--- src/rtl/hls_call_seq.sv ---
// hls_call_seq: queues call requests and replays each as the core's pc0/setb/idle entry protocol.
// Optional HLS_CALL_TIMEOUT_EN aborts a run after TIMEOUT cycles and flags it via done_err.
module hls_call_seq #(
  parameter int PC_W      = 9,
  parameter int XLEN      = 32,
  parameter int DEPTH     = 4,
  parameter int SETUP_CYC = 3,
  parameter int HOLD_CYC  = 3,
  parameter int TIMEOUT   = 65535
) (
  input  logic                     clk,
  input  logic                     rst,
  input  logic                     cmd_valid,
  output logic                     cmd_ready,
  input  logic [PC_W-1:0]          cmd_pc,
  input  logic [XLEN-1:0]          cmd_ra,
  input  logic [XLEN-1:0]          cmd_a0,
  input  logic [XLEN-1:0]          cmd_sp,
  output logic [PC_W-1:0]          pc0,
  output logic [XLEN-1:0]          ra0,
  output logic [XLEN-1:0]          a00,
  output logic [XLEN-1:0]          sp0,
  output logic                     setb,
  input  logic                     idle,
  output logic                     busy,
  output logic                     done,
  output logic                     done_err,
  output logic [$clog2(DEPTH):0]   level
);
  localparam int AW = $clog2(DEPTH);
  localparam int LW = AW + 1;
  localparam int DW = PC_W + 3 * XLEN;
  localparam int PM = SETUP_CYC > HOLD_CYC ? SETUP_CYC : HOLD_CYC;
  localparam int CW = $clog2(PM + 1) + 1;
  localparam logic [2:0] S_IDLE = 3'd0, S_LOAD = 3'd1, S_RUN = 3'd2, S_HOLD = 3'd3, S_DONE = 3'd4;
  logic [DW-1:0] mem [DEPTH];
  logic [AW-1:0] wp, rp;
  logic [2:0] state, nxt;
  logic [CW-1:0] ph;
  logic push, pop, qual, tmo_hit;
  assign cmd_ready = level != LW'(DEPTH) && !rst;
  assign push = cmd_valid && cmd_ready;
  assign pop = state == S_IDLE && level != '0;
  // idle is only trusted once the core has had a cycle to leave its park state
  assign qual = idle && ph != '0;
  assign setb = state == S_RUN || state == S_HOLD;
  assign done = state == S_DONE;
  assign busy = state != S_IDLE || level != '0;
  always_comb
    nxt = state == S_IDLE ? (pop ? S_LOAD : S_IDLE) :
          state == S_LOAD ? (ph == CW'(SETUP_CYC) ? S_RUN : S_LOAD) :
          state == S_RUN  ? (qual || tmo_hit ? S_HOLD : S_RUN) :
          state == S_HOLD ? (ph == CW'(HOLD_CYC - 1) ? S_DONE : S_HOLD) : S_IDLE;
  always_ff @(posedge clk)
    if (push) mem[wp] <= {cmd_pc, cmd_ra, cmd_a0, cmd_sp};
  always_ff @(posedge clk or posedge rst)
    if (rst) begin
      wp <= '0;
      rp <= '0;
      level <= '0;
      state <= S_IDLE;
      ph <= '0;
      {pc0, ra0, a00, sp0} <= '0;
    end else begin
      wp <= push ? wp + AW'(1) : wp;
      rp <= pop ? rp + AW'(1) : rp;
      level <= level + LW'(push) - LW'(pop);
      state <= nxt;
      ph <= nxt != state ? '0 : state == S_RUN ? CW'(1) : ph + CW'(1);
      {pc0, ra0, a00, sp0} <= pop ? mem[rp] : {pc0, ra0, a00, sp0};
    end
`ifdef HLS_CALL_TIMEOUT_EN
  logic [31:0] tmo;
  logic err;
  assign tmo_hit = tmo == 32'(TIMEOUT);
  assign done_err = done && err;
  always_ff @(posedge clk or posedge rst)
    if (rst) begin
      tmo <= '0;
      err <= 1'b0;
    end else begin
      tmo <= state != S_RUN ? '0 : tmo + 32'd1;
      err <= state == S_LOAD ? 1'b0 : (state == S_RUN && !qual && tmo_hit) ? 1'b1 : err;
    end
`else
  assign tmo_hit = 1'b0;
  assign done_err = 1'b0;
`endif
endmodule

--- config.mk ---
export PLATFORM = asap7
export DESIGN_NAME = hls_call_seq
export DESIGN_NICKNAME = d
export VERILOG_FILES = /design/src/rtl/hls_call_seq.sv
export SDC_FILE = /design/constraint.sdc
export NUM_CORES = 1
export LEC_CHECK = 0
export ABC_AREA = 1
export BUFFER_PORTS_ARGS = -buffer_cell BUFx2_ASAP7_75t_R
export CORE_UTILIZATION = 61
export CORNER = TC
export CTS_CLUSTER_SIZE = 28
export DETAILED_ROUTE_END_ITERATION = 8
export PLACE_DENSITY = 0.81
export SLEW_MARGIN = 20
export SYNTH_ARGS = -nofsm -noshare
export SYNTH_HDL_FRONTEND = slang
export SYNTH_SLANG_ARGS = --single-unit
--- constraint.sdc ---
# times in ps, capacitances in fF
create_clock -name clk -period 1080 [get_ports clk]
set_clock_uncertainty 5 [all_clocks]
set_input_delay 216 -clock clk [delete_from_list [all_inputs] [get_ports clk]]
set_output_delay 216 -clock clk [all_outputs]
set_load 10 [all_outputs]
--- asap7_excerpts/config.mk ---
# Some lines of asap7/config.mk
# A value set with ?= is a default, which the design's own settings replace.
export DONT_USE_CELLS          = *x1p*_ASAP7* *xp*_ASAP7*
export DONT_USE_CELLS          += SDF* ICG*
export IO_PLACER_H             ?= M4
export IO_PLACER_V             ?= M5
export PLACE_DENSITY ?= 0.60
export MIN_ROUTING_LAYER       ?= M2
export MIN_CLK_ROUTING_LAYER   ?= M4
export MAX_ROUTING_LAYER       ?= M7
--- asap7_excerpts/tech.lef ---
# Some lines of asap7/lef/asap7_tech_1x_201209.lef
LAYER M1
  TYPE ROUTING ;
  DIRECTION VERTICAL ;
  PITCH 0.036 ;
  WIDTH 0.018 ;
END M1
LAYER M2
  TYPE ROUTING ;
  DIRECTION HORIZONTAL ;
  WIDTH 0.018 ;
  PITCH 0.045 0.036 ;
END M2
LAYER M3
  TYPE ROUTING ;
  DIRECTION VERTICAL ;
  PITCH 0.036 ;
  WIDTH 0.018 ;
END M3
LAYER M4
  TYPE ROUTING ;
  DIRECTION HORIZONTAL ;
  PITCH 0.048 ;
  WIDTH 0.024 ;
END M4
LAYER M5
  TYPE ROUTING ;
  DIRECTION VERTICAL ;
  PITCH 0.048 ;
  WIDTH 0.024 ;
END M5
LAYER M6
  TYPE ROUTING ;
  DIRECTION HORIZONTAL ;
  PITCH 0.064 ;
  WIDTH 0.032 ;
END M6
LAYER M7
  TYPE ROUTING ;
  DIRECTION VERTICAL ;
  PITCH 0.064 ;
  WIDTH 0.032 ;
  TYPE ROUTING ;
  DIRECTION VERTICAL ;
END M7
# Some lines of asap7/lef/asap7sc7p5t_28_R_1x_220121a.lef
SITE asap7sc7p5t
  CLASS CORE ;
  SIZE 0.054 BY 0.270 ;
END asap7sc7p5t
--- asap7_excerpts/setRC.tcl ---
# Some lines of asap7/setRC.tcl
# Resistance in kohm and capacitance in fF, per um of wire. Final timing uses extracted values instead.
set_layer_rc -layer M2 -resistance 4.62311E-02 -capacitance 1.84542E-01
set_layer_rc -layer M3 -resistance 3.63251E-02 -capacitance 1.53955E-01
set_layer_rc -layer M4 -resistance 2.03083E-02 -capacitance 1.89434E-01
set_layer_rc -layer M5 -resistance 1.93005E-02 -capacitance 1.71593E-01
set_layer_rc -layer M6 -resistance 1.18619E-02 -capacitance 1.76146E-01
set_layer_rc -layer M7 -resistance 1.25311E-02 -capacitance 1.47030E-01
set_wire_rc -signal -resistance 3.23151E-02 -capacitance 1.73323E-01
set_wire_rc -clock -resistance 5.13971E-02 -capacitance 1.44549E-01
--- asap7_excerpts/cells.lib ---
/* Excerpt of the cell library that the flow read, with its values unchanged. Cells: for some kinds
   of gate, the type with the most instances after synthesis (run 1). It also covers part of the
   worst setup path after layout (run 1). Some of that path's arcs have their delay table, with only
   the index points near the path's slews and loads. Where several tables fit an arc's edges, the
   slowest sets its delay; tables that set no delay on this path are left out. The other tables are
   samples, cut to their first index points. All files have the units and conditions of the first.
   Everything else is left out. */
/* asap7/lib/NLDM/asap7sc7p5t_INVBUF_RVT_TT_nldm_220122.lib.gz */
library (asap7sc7p5t_INVBUF_RVT_TT_nldm_211120) {
  delay_model : table_lookup;
  capacitive_load_unit (1,ff);
  leakage_power_unit : "1pW";
  time_unit : "1ps";
  voltage_unit : "1V";
  nom_temperature : 25;
  nom_voltage : 0.7;
  operating_conditions (PVT_0P7V_25C) {
    process : 1;
    temperature : 25;
    voltage : 0.7;
  }
  lu_table_template (delay_template_7x7_x1) {
    variable_1 : input_net_transition;
    variable_2 : total_output_net_capacitance;
  }
  cell (BUFx2_ASAP7_75t_R) {
    area : 0.0729;
    pin (Y) {
      direction : output;
      function : "A";
      timing () {
        related_pin : "A";
        timing_sense : positive_unate;
        timing_type : combinational;
        cell_fall (delay_template_7x7_x1) {
          index_1 ("5, 10");
          index_2 ("1.44, 2.88");
          values ( \
            "18.469, 21.5177", \
            "20.1543, 23.2247" \
          );
        }
      }
    }
    pin (A) {
      direction : input;
      capacitance : 0.534279;
      rise_capacitance : 0.534279;
      fall_capacitance : 0.53423;
    }
  }
  cell (INVx1_ASAP7_75t_R) {
    area : 0.04374;
    pin (Y) {
      direction : output;
      function : "!A";
      timing () {
        related_pin : "A";
        timing_sense : negative_unate;
        timing_type : combinational;
        cell_rise (delay_template_7x7_x1) {
          index_1 ("20, 40, 80");
          index_2 ("1.44, 2.88, 5.76");
          values ( \
            "15.2686, 21.1646, 32.4575", \
            "20.6986, 28.2361, 39.9619", \
            "28.1233, 38.7407, 54.3196" \
          );
        }
      }
    }
    pin (A) {
      direction : input;
      capacitance : 0.619928;
      rise_capacitance : 0.619928;
      fall_capacitance : 0.619647;
    }
  }
  cell (INVx3_ASAP7_75t_R) {
    area : 0.0729;
    pin (Y) {
      direction : output;
      function : "!A";
      timing () {
        related_pin : "A";
        timing_sense : negative_unate;
        timing_type : combinational;
        cell_rise (delay_template_7x7_x1) {
          index_1 ("10, 20");
          index_2 ("11.52, 23.04, 46.08");
          values ( \
            "20.9663, 36.239, 66.6244", \
            "24.6852, 39.9343, 70.3694" \
          );
        }
      }
    }
    pin (A) {
      direction : input;
      capacitance : 1.76686;
      rise_capacitance : 1.76574;
      fall_capacitance : 1.76686;
    }
  }
}
/* asap7/lib/NLDM/asap7sc7p5t_OA_RVT_TT_nldm_211120.lib.gz */
library (asap7sc7p5t_OA_RVT_TT_nldm_211120) {
  lu_table_template (delay_template_7x7_x1) {
    variable_1 : input_net_transition;
    variable_2 : total_output_net_capacitance;
  }
  power_lut_template (power_template_7x7_x1) {
    variable_1 : input_transition_time;
    variable_2 : total_output_net_capacitance;
  }
  cell (OAI21x1_ASAP7_75t_R) {
    area : 0.11664;
    leakage_power () {
      value : 140.085;
    }
    pin (Y) {
      direction : output;
      function : "(!A1 * !A2) + (!B)";
      timing () {
        related_pin : "B";
        timing_sense : negative_unate;
        timing_type : combinational;
        when : "(!A1 * A2)";
        cell_fall (delay_template_7x7_x1) {
          index_1 ("40, 80, 160, 320");
          index_2 ("2.88, 5.76, 11.52");
          values ( \
            "25.0625, 34.3845, 50.7779", \
            "32.9824, 45.1841, 64.108", \
            "43.1117, 59.5788, 85.2036", \
            "56.4126, 78.2367, 112.787" \
          );
        }
      }
      internal_power () {
        related_pin : "B";
        when : "(!A1 * A2)";
        rise_power (power_template_7x7_x1) {
          index_1 ("5, 10, 20");
          index_2 ("0.72, 1.44, 2.88");
          values ( \
            "0.340016, 0.343668, 0.349536", \
            "0.330112, 0.336726, 0.33913", \
            "0.325808, 0.327741, 0.335366" \
          );
        }
      }
    }
    pin (A1) {
      direction : input;
      capacitance : 1.1124;
      rise_capacitance : 1.1124;
      fall_capacitance : 1.09705;
    }
    pin (A2) {
      direction : input;
      capacitance : 0.952497;
      rise_capacitance : 0.952497;
      fall_capacitance : 0.952422;
    }
    pin (B) {
      direction : input;
      capacitance : 1.25069;
      rise_capacitance : 1.24855;
      fall_capacitance : 1.25069;
    }
  }
}
/* asap7/lib/NLDM/asap7sc7p5t_SEQ_RVT_TT_nldm_220123.lib */
library (asap7sc7p5t_SEQ_RVT_TT_nldm_220123) {
  power_lut_template (passive_power_template_7x1) {
    variable_1 : input_transition_time;
  }
  cell (DFFHQNx1_ASAP7_75t_R) {
    area : 0.2916;
    leakage_power () {
      value : 229.737;
    }
    pin (QN) {
      direction : output;
      function : "IQN";
    }
    pin (CLK) {
      direction : input;
      capacitance : 0.474736;
      rise_capacitance : 0.474467;
      fall_capacitance : 0.474736;
      internal_power () {
        when : "(!D * !QN)";
        fall_power (passive_power_template_7x1) {
          index_1 ("5, 10");
          values ( \
            "0.573837, 0.570405" \
          );
        }
      }
    }
    pin (D) {
      direction : input;
      capacitance : 0.558822;
      rise_capacitance : 0.558822;
      fall_capacitance : 0.555706;
    }
    ff (IQN,IQNN) {
      clocked_on : "CLK";
      next_state : "!D";
    }
  }
}
/* asap7/lib/NLDM/asap7sc7p5t_SIMPLE_RVT_TT_nldm_211120.lib.gz */
library (asap7sc7p5t_SIMPLE_RVT_TT_nldm_211120) {
  cell (NOR2x1_ASAP7_75t_R) {
    area : 0.08748;
    leakage_power () {
      value : 82.0628;
    }
    pin (Y) {
      direction : output;
      function : "(!A * !B)";
    }
    pin (A) {
      direction : input;
      capacitance : 1.00136;
      rise_capacitance : 0.963743;
      fall_capacitance : 1.00136;
    }
    pin (B) {
      direction : input;
      capacitance : 1.01718;
      rise_capacitance : 1.01718;
      fall_capacitance : 1.01471;
    }
  }
}
### Use of the excerpt's cells after synthesis (run 1)

Instances and area
* OAI21x1: number 525, area 61.236 um2
* DFFHQNx1: number 420, area 122.472 um2
* NOR2x1: number 320, area 27.994 um2
* INVx1: number 227, area 9.929 um2
* BUFx2: number 156, area 11.372 um2
* other types (23): number 1061, area 149.387 um2
* all cells: number 2709, area 382.390 um2

### Cell delays on the worst setup path of the routed design (run 1)

With extracted wires. A load is pins plus wire; the timer also models wire resistance, so a delay can differ from the table's value at that load.

* path kind: input to output
* input arrival: 216.0 ps

Arcs
* BUFx2: arc A -> Y, edge in and out fall -> fall, input wire delay 0.1 ps, input slew 0.2 ps, load capacitance 1.78 fF, cell delay 17.5 ps, output arrival 233.6 ps
* INVx3: arc A -> Y, edge in and out fall -> rise, input wire delay 0.1 ps, input slew 10.8 ps, load capacitance 35.80 fF, cell delay 46.4 ps, output arrival 280.0 ps
* OAI21x1: arc B -> Y, edge in and out rise -> fall, input wire delay 3.3 ps, input slew 119.2 ps, load capacitance 6.07 fF, cell delay 53.3 ps, output arrival 336.6 ps
* INVx1: arc A -> Y, edge in and out fall -> rise, input wire delay 0.2 ps, input slew 65.2 ps, load capacitance 1.64 fF, cell delay 26.6 ps, output arrival 363.4 ps
* BUFx2: arc A -> Y, edge in and out rise -> rise, input wire delay 0.4 ps, input slew 31.2 ps, load capacitance 10.21 fF, cell delay 43.2 ps, output arrival 406.9 ps

* arrival: 407.7 ps
* data required time: 859.0 ps
* path slack: 451.3 ps

==> flow_metrics.env, run 1 <==
export IMPL_outcome="complete, no violations"
export IMPL_ff2ff_setup_slack_ps=543
export IMPL_cts_resized=0
export IMPL_cts_hold_buffers=0
export IMPL_synth_comb_area_leader="compound AO/OA/AOI/OAI gates"
export IMPL_fill_cells=3104
export IMPL_die_h_um=27.04
export IMPL_grt_pass1_vias=22370
export IMPL_ir_worst_vdd_mv=3.646
export IMPL_avgSynthCellArea_um2=0.1412
export IMPL_rows=92
export IMPL_wl_m4_um=737
export IMPL_drive_gt1_share_pct=14.80
export IMPL_powerDensity_mw_per_mm2=8125
export IMPL_grt_start_max_net_pins=151
export IMPL_drt_first_pass_iters=6
export IMPL_layout_commonest_cell="OAI21x1"
export IMPL_root_buffer="BUFx8"
export IMPL_pre_cts_ws_ps=419.9
export IMPL_clkLatencyLatePin_ps=103
export IMPL_yosysWarnings=1
export IMPL_synthesis_area_um2=382.4
export IMPL_grt_pass1_wl_mm=11.36
export IMPL_leakage_nw=311.9
export IMPL_finalWirelength_mm=7.154
export IMPL_diodes=0
export IMPL_arrival_ps=408
export IMPL_yosysUniqueCellTypes=28
export IMPL_period_share_pct=58.21
export IMPL_fmax_ghz=1.591
export IMPL_slew_violations=0
export IMPL_r2r_end="mem[1][25]"
export IMPL_regArea_um2=167.2
export IMPL_cts_setup_buffers=0
export IMPL_wire_per_inst_um=2.306
export IMPL_path_max_fanout=36
export IMPL_drcViolationCount=0
export IMPL_start_util_pct=61.57
export IMPL_cp_end_kind="output port"
export IMPL_path_clk_slew_ps=17
export IMPL_antenna_left=0
export IMPL_layout_cells_most_common_list="OAI21x1 (525), DFFHQNx1 (420), NOR2x1 (320), NAND2x1 (318), BUFx2 (225)"
export IMPL_vias=23530
export IMPL_fin_nets=3007
export IMPL_top_layer="M5"
export IMPL_via_per_inst=7.583
export IMPL_multiInputGateArea_um2=188.4
export IMPL_ys_seq_area_share_pct=43.73
export IMPL_timing_critical_path_to="cmd_ready"
export IMPL_hold_ws_ps=46.37
export IMPL_die_area_um2=731.0
export IMPL_crit_type="primary input to output port"
export IMPL_holdCritPathClass="flop to flop"
export IMPL_ys_ff_latch=538
export IMPL_rsz0062_at_grt="no"
export IMPL_r2r_start="wp[1]"
export IMPL_syn_inst=2709
export IMPL_ios=222
export IMPL_start_kind="primary input"
export IMPL_drt_m2_wl_mm=2.637
export IMPL_startpoint="rst"
export IMPL_track_usage_pct=11.70
export IMPL_die_w_um=27.04
export IMPL_final_setup_viol_count=0
export IMPL_syn2layout_area_growth_pct=7.279
export IMPL_drv_cap=0
export IMPL_wl_m3_mm=3.569
export IMPL_hold_viol=0
export IMPL_setup_tns_ps=0
export IMPL_post_route_min_period_ps=628.7
export IMPL_cts_buffer_depth=3
export IMPL_first_iter_violations=369
export IMPL_critPathRequiredTime_ps=859
export IMPL_worst_pin_slew_ps=251.7
export IMPL_gp_congestion=0.5582
export IMPL_hpwlAfterDp_mm=4.483
export IMPL_cts_max_level=1
export IMPL_r2r_cells=8
export IMPL_core_um2=621.1
export IMPL_cts_tree="done"
export IMPL_final_util_pct=66.05
export IMPL_cts_buffers_inserted=29
export IMPL_grt_overflow_total=0
export IMPL_synth_xor_area_share_pct=0.3355
export IMPL_placement_io_buffers=220
export IMPL_synth_compound_area_share_pct=24.60
export IMPL_cts_sinks=538
export IMPL_fin_ws_ps=451.3
export IMPL_relSlewSlack_pct=21.36
export IMPL_synthAdderAreaFrac_pct=0.05338
export IMPL_yosys_area_share_simple_pct=24.27
## registers in the layout (all words and copies together), names as in the netlist
register and cells:
mem 420, pc0 9, state 3, level 3, rp 2, a00 32
sp0 32, ph 3, ra0 32, wp 2
## stage by stage
| step | cells | total power [W] | area (um2) |
|---|---|---|---|
| 2_1_floorplan | 2826 | 0.002717 | 387.5 |
| 4_1_cts | 3099 | 0.003332 | 408.5 |
| 3_3_place_gp | 3045 | 0.002886 | 395.5 |
| 3_5_place_dp | 3046 | 0.002918 | 395.9 |
| 6_report | 3103 | 0.003333 | 410.2 |
| 5_1_grt | 3103 | 0.003441 | 410.2 |
## final cells by class
| cell class | count | area share [%] |
|---|---|---|
| clock buffers | 46 | 2.783 |
| clock inverters | 7 | 0.2843 |
| inverters | 228 | 2.481 |
| multi-input cells | 1732 | 45.92 |
| flip-flops and latches | 538 | 40.76 |
| well taps | 184 | 1.308 |
| tie cells | 119 | 1.269 |
| repair buffers | 249 | 5.196 |
## logic make-up after synthesis
kind of cell | count (synthesis)
adder cells (fa/ha/maj) | 1
other | 2
AO/OA/AOI/OAI | 846
flip-flops | 538
XOR/XNOR | 8
buffers and inverters | 437
AND/OR/NAND/NOR | 877
## power breakdown
group          switching (W)  leakage, nW  internal [W]
Sequential          0.000230          116       0.00112
Clock               0.000207         18.5      0.000223
Combinational        0.00101          177      0.000545
Total                0.00145          312       0.00189
## layer usage
metal	vias to the layer above	GRT usage, %
M1	9039	-
M2	13140	27.35
M3	1162	24.33
M4	192	3.094
M5	0	2.273
M6	0	0
M7	-	0
## Yosys cell counts (all sizes together)
library cell  count  share of area [%]
NAND3           214                9.0
DFFASRHQN       118                 12
INV             228                2.6
TIEHI             1              0.011
AND2              8               0.18
BUF             209                4.4
OR2               2              0.046
OAI21           525                 16
OA21            104                2.8
FA                1              0.053
NOR2            321                7.4
XOR2              7               0.29
NAND2           318                7.3
AOI21           107                3.3
DFFHQN          420                 32
NOR3              6               0.25
AND3              6               0.14
AOI22             1              0.038
TIELO             1              0.011
OA22              1              0.038
AO21            108                2.5
OR3               2              0.046
XNOR2             1              0.042
## worst min-delay path by stage
stage,endpoint,cells past startpoint,startpoint,slack [ps]
global placement,mem[0][52],1,mem[0][52],46
global route,mem[0][52],1,mem[0][52],46
floorplan,mem[1][52],1,mem[1][52],44
CTS,mem[0][52],1,mem[0][52],46
finish,mem[0][17],1,mem[0][17],46
detailed placement,mem[0][52],1,mem[0][52],46
## worst max-delay path, stage by stage
cell and delay [ps]:
BUFx2 18, INVx3 46, OAI21x1 53, INVx1 27, BUFx2 43
(Power assumes the default switching activity.)
==> run 2: changes to the inputs <==
Settings changed: ABC_AREA 1 to 0, CORE_UTILIZATION 61 to 55, PLACE_DENSITY 0.81 to 0.78.
Clock period 1080 ps to 577 ps, I/O delays scaled along.
==> flow_metrics.env, run 2 <==
export IMPL_rsz0062_at_grt="no"
export IMPL_fill_cells=3299
export IMPL_cts_hold_buffers=0
export IMPL_drcViolationCount=0
export IMPL_holdCritPathClass="primary input to async pin"
export IMPL_fin_nets=3114
export IMPL_drive_gt1_share_pct=26.11
export IMPL_arrival_ps=564
export IMPL_yosys_area_top_type_share_pct=33.79
export IMPL_post_route_min_period_ps=477.0
export IMPL_cts_buffer_depth=3
export IMPL_outcome="complete, no violations"
export IMPL_diodes=0
export IMPL_worst_pin_slew_ps=307.7
export IMPL_synthAdderAreaFrac_pct=0.05632
export IMPL_root_buffer="BUFx8"
export IMPL_cts_sinks=538
export IMPL_yosysUniqueCellTypes=32
export IMPL_grt_overflow_total=0
export IMPL_wire_per_inst_um=2.497
export IMPL_gp_congestion=0.5488
export IMPL_rows=94
export IMPL_fin_ws_ps=100.0
export IMPL_syn_inst=2878
export IMPL_synth_xor_area_share_pct=0.4023
export IMPL_synthesis_area_um2=362.4
export IMPL_core_um2=649.6
export IMPL_ys_ff_latch=538
export IMPL_final_util_pct=59.98
export IMPL_ys_flop_type="DFFHQNx1"
export IMPL_grt_start_max_net_pins=317
export IMPL_die_area_um2=765.6
export IMPL_period_share_pct=82.66
export IMPL_drv_cap=0
export IMPL_fmax_ghz=2.097
export IMPL_path_max_fanout=127
export IMPL_r2r_end="mem[1][73]"
export IMPL_pre_cts_ws_ps=160.5
export IMPL_layout_commonest_cell="INVx1"
export IMPL_ys_seq_area_share_pct=46.14
export IMPL_die_h_um=27.67
export IMPL_use_m2_pct=29.71
export IMPL_drt_first_pass_iters=6
export IMPL_grt_pass1_vias=23760
export IMPL_gr_max_usage_layer="M2"
export IMPL_cts_max_level=1
export IMPL_placement_io_buffers=220
export IMPL_finalWirelength_mm=8.145
export IMPL_grt_pass1_wl_mm=12.47
export IMPL_layout_cells_most_common_list="INVx1 (537), DFFHQNx1 (420), AND4x1 (318), AO21x1 (276), BUFx2 (222)"
export IMPL_leakage_nw=306.5
export IMPL_ios=222
export IMPL_yosys_area_share_simple_pct=20.25
export IMPL_r2r_cells=6
export IMPL_synth_compound_area_share_pct=20.73
export IMPL_ir_worst_vdd_mv=7.910
export IMPL_synth_area_leader_cell="DFFHQNx1"
export IMPL_synth_comb_area_leader="compound AO/OA/AOI/OAI gates"
export IMPL_largest_register="mem"
export IMPL_vias=26630
export IMPL_synth_area_leaders="DFFHQNx1 (34%), DFFASRHQNx1 (12%), AND4x1 (9.0%)"
export IMPL_synth_most_common_cell="INVx1"
export IMPL_start_util_pct=55.79
export IMPL_first_iter_violations=825
export IMPL_powerDensity_mw_per_mm2=16020
export IMPL_cp_end_kind="flop"
export IMPL_crit_type="flop to flop"
export IMPL_ff2ff_setup_slack_ps=100
export IMPL_synthTopCellsByCount="INVx1 (541), DFFHQNx1 (420), AND4x1 (318)"
export IMPL_track_usage_pct=12.32
export IMPL_hold_viol=0
export IMPL_antenna_left=0
export IMPL_avgSynthCellArea_um2=0.1259
export IMPL_die_w_um=27.67
export IMPL_final_setup_viol_count=0
export IMPL_largest_reg_flops=420
export IMPL_relSlewSlack_pct=3.844
export IMPL_syn2layout_area_growth_pct=7.515
export IMPL_async_flop_share_pct=21.93
export IMPL_r2r_start="level[0]"
export IMPL_cts_setup_buffers=0
export IMPL_via_per_inst=8.164
export IMPL_cts_resized=0
export IMPL_cts_tree="done"
export IMPL_path_clk_slew_ps=18
export IMPL_setup_tns_ps=0
export IMPL_grt_m3_usage_pct=25.56
export IMPL_slew_violations=0
export IMPL_critPathRequiredTime_ps=664
export IMPL_yosysWarnings=1
export IMPL_start_kind="flop"
export IMPL_grt_use_m4_pct=2.504
export IMPL_cts_buffers_inserted=28
export IMPL_clkLatencyLatePin_ps=104
export IMPL_hpwlAfterDp_mm=4.485
[run 2: changes by cell type in the layout (fill, tap and decap cells not counted), sizes merged, moves of 6 or more]
cell,delta
AND4,+318
AO21,+208
INV,+318
OAI21,-524
NAND2,-105
XNOR2,+6
OA211,+211
NOR3,-6
NOR2,-320
OR3,+111
AOI21,-105
NAND3,-213
OR4,+106
OA21,+107
[run 2: layer usage]
layer / routed length [um] / part of all wire, % / vias to the layer above
M7: 0 / 0 / -
M6: 0 / 0 / 0
M5: 231 / 2.8 / 0
M4: 963 / 12 / 198
M3: 4034 / 50 / 1986
M2: 2915 / 36 / 14560
M1: - / - / 9892
[run 2: cells by family (layout without fill, tap and decap cells)]
logic type / after synthesis / in the layout
AO/OA/AOI/OAI: 743 / 743
XOR/XNOR: 9 / 9
adder cells (fa/ha/maj): 1 / 1
buffers and inverters: 819 / 850
flip-flops: 538 / 538
other: 2 / 119
AND/OR/NAND/NOR: 766 / 766
[run 2: final cells by class]
| cell class | instances | area [um2] | share of cell area (%) |
|---|---|---|---|
| repair buffers | 256 | 23.74 | 6.092 |
| inverters | 542 | 23.85 | 6.122 |
| flip-flops and latches | 538 | 167.2 | 42.91 |
| well taps | 236 | 6.882 | 1.766 |
| clock inverters | 10 | 1.094 | 0.2806 |
| multi-input cells | 1519 | 150.2 | 38.54 |
| tie cells | 119 | 5.205 | 1.336 |
| clock buffers | 42 | 11.49 | 2.949 |
[run 2: power breakdown]
group / total [W] / switching [W] / leakage (nW) / internal (W)
clock network: 0.000817 / 0.000389 / 18.9 / 0.000427
registers: 0.00233 / 0.000253 / 118 / 0.00208
logic: 0.00309 / 0.00179 / 170 / 0.00130
total: 0.00624 / 0.00243 / 307 / 0.00381
[run 2: through the flow]
step | instance area (um2) | std cells | power [W] | hold slack (ps)
6_report | 389.6 | 3262 | 0.006242 | 36.81
5_1_grt | 389.6 | 3262 | 0.006414 | 36.71
4_1_cts | 386.4 | 3254 | 0.006179 | 40.39
3_5_place_dp | 373.8 | 3202 | 0.005386 | 59.53
3_3_place_gp | 373.8 | 3202 | 0.005341 | 59.48
2_1_floorplan | 367.5 | 2995 | 0.005048 | 58.34
[run 2: worst max path at each step]
stage,startpoint,end,cells past startpoint
after floorplan,rst,a00[0],1
after global placement,cmd_valid,mem[3][6],6
after detailed placement,rst,mem[3][4],5
after CTS,state[1],busy,4
after global routing,wp[1],mem[3][19],6
final,level[0],mem[1][73],6
[run 2: critical path, stage by stage (launching register included)]
cell	delay, ps
DFFASRHQNx1	77
AND2x4	30
AOI211x1	42
BUFx24	50
BUFx24	56
AND4x1	58
AO21x2	26
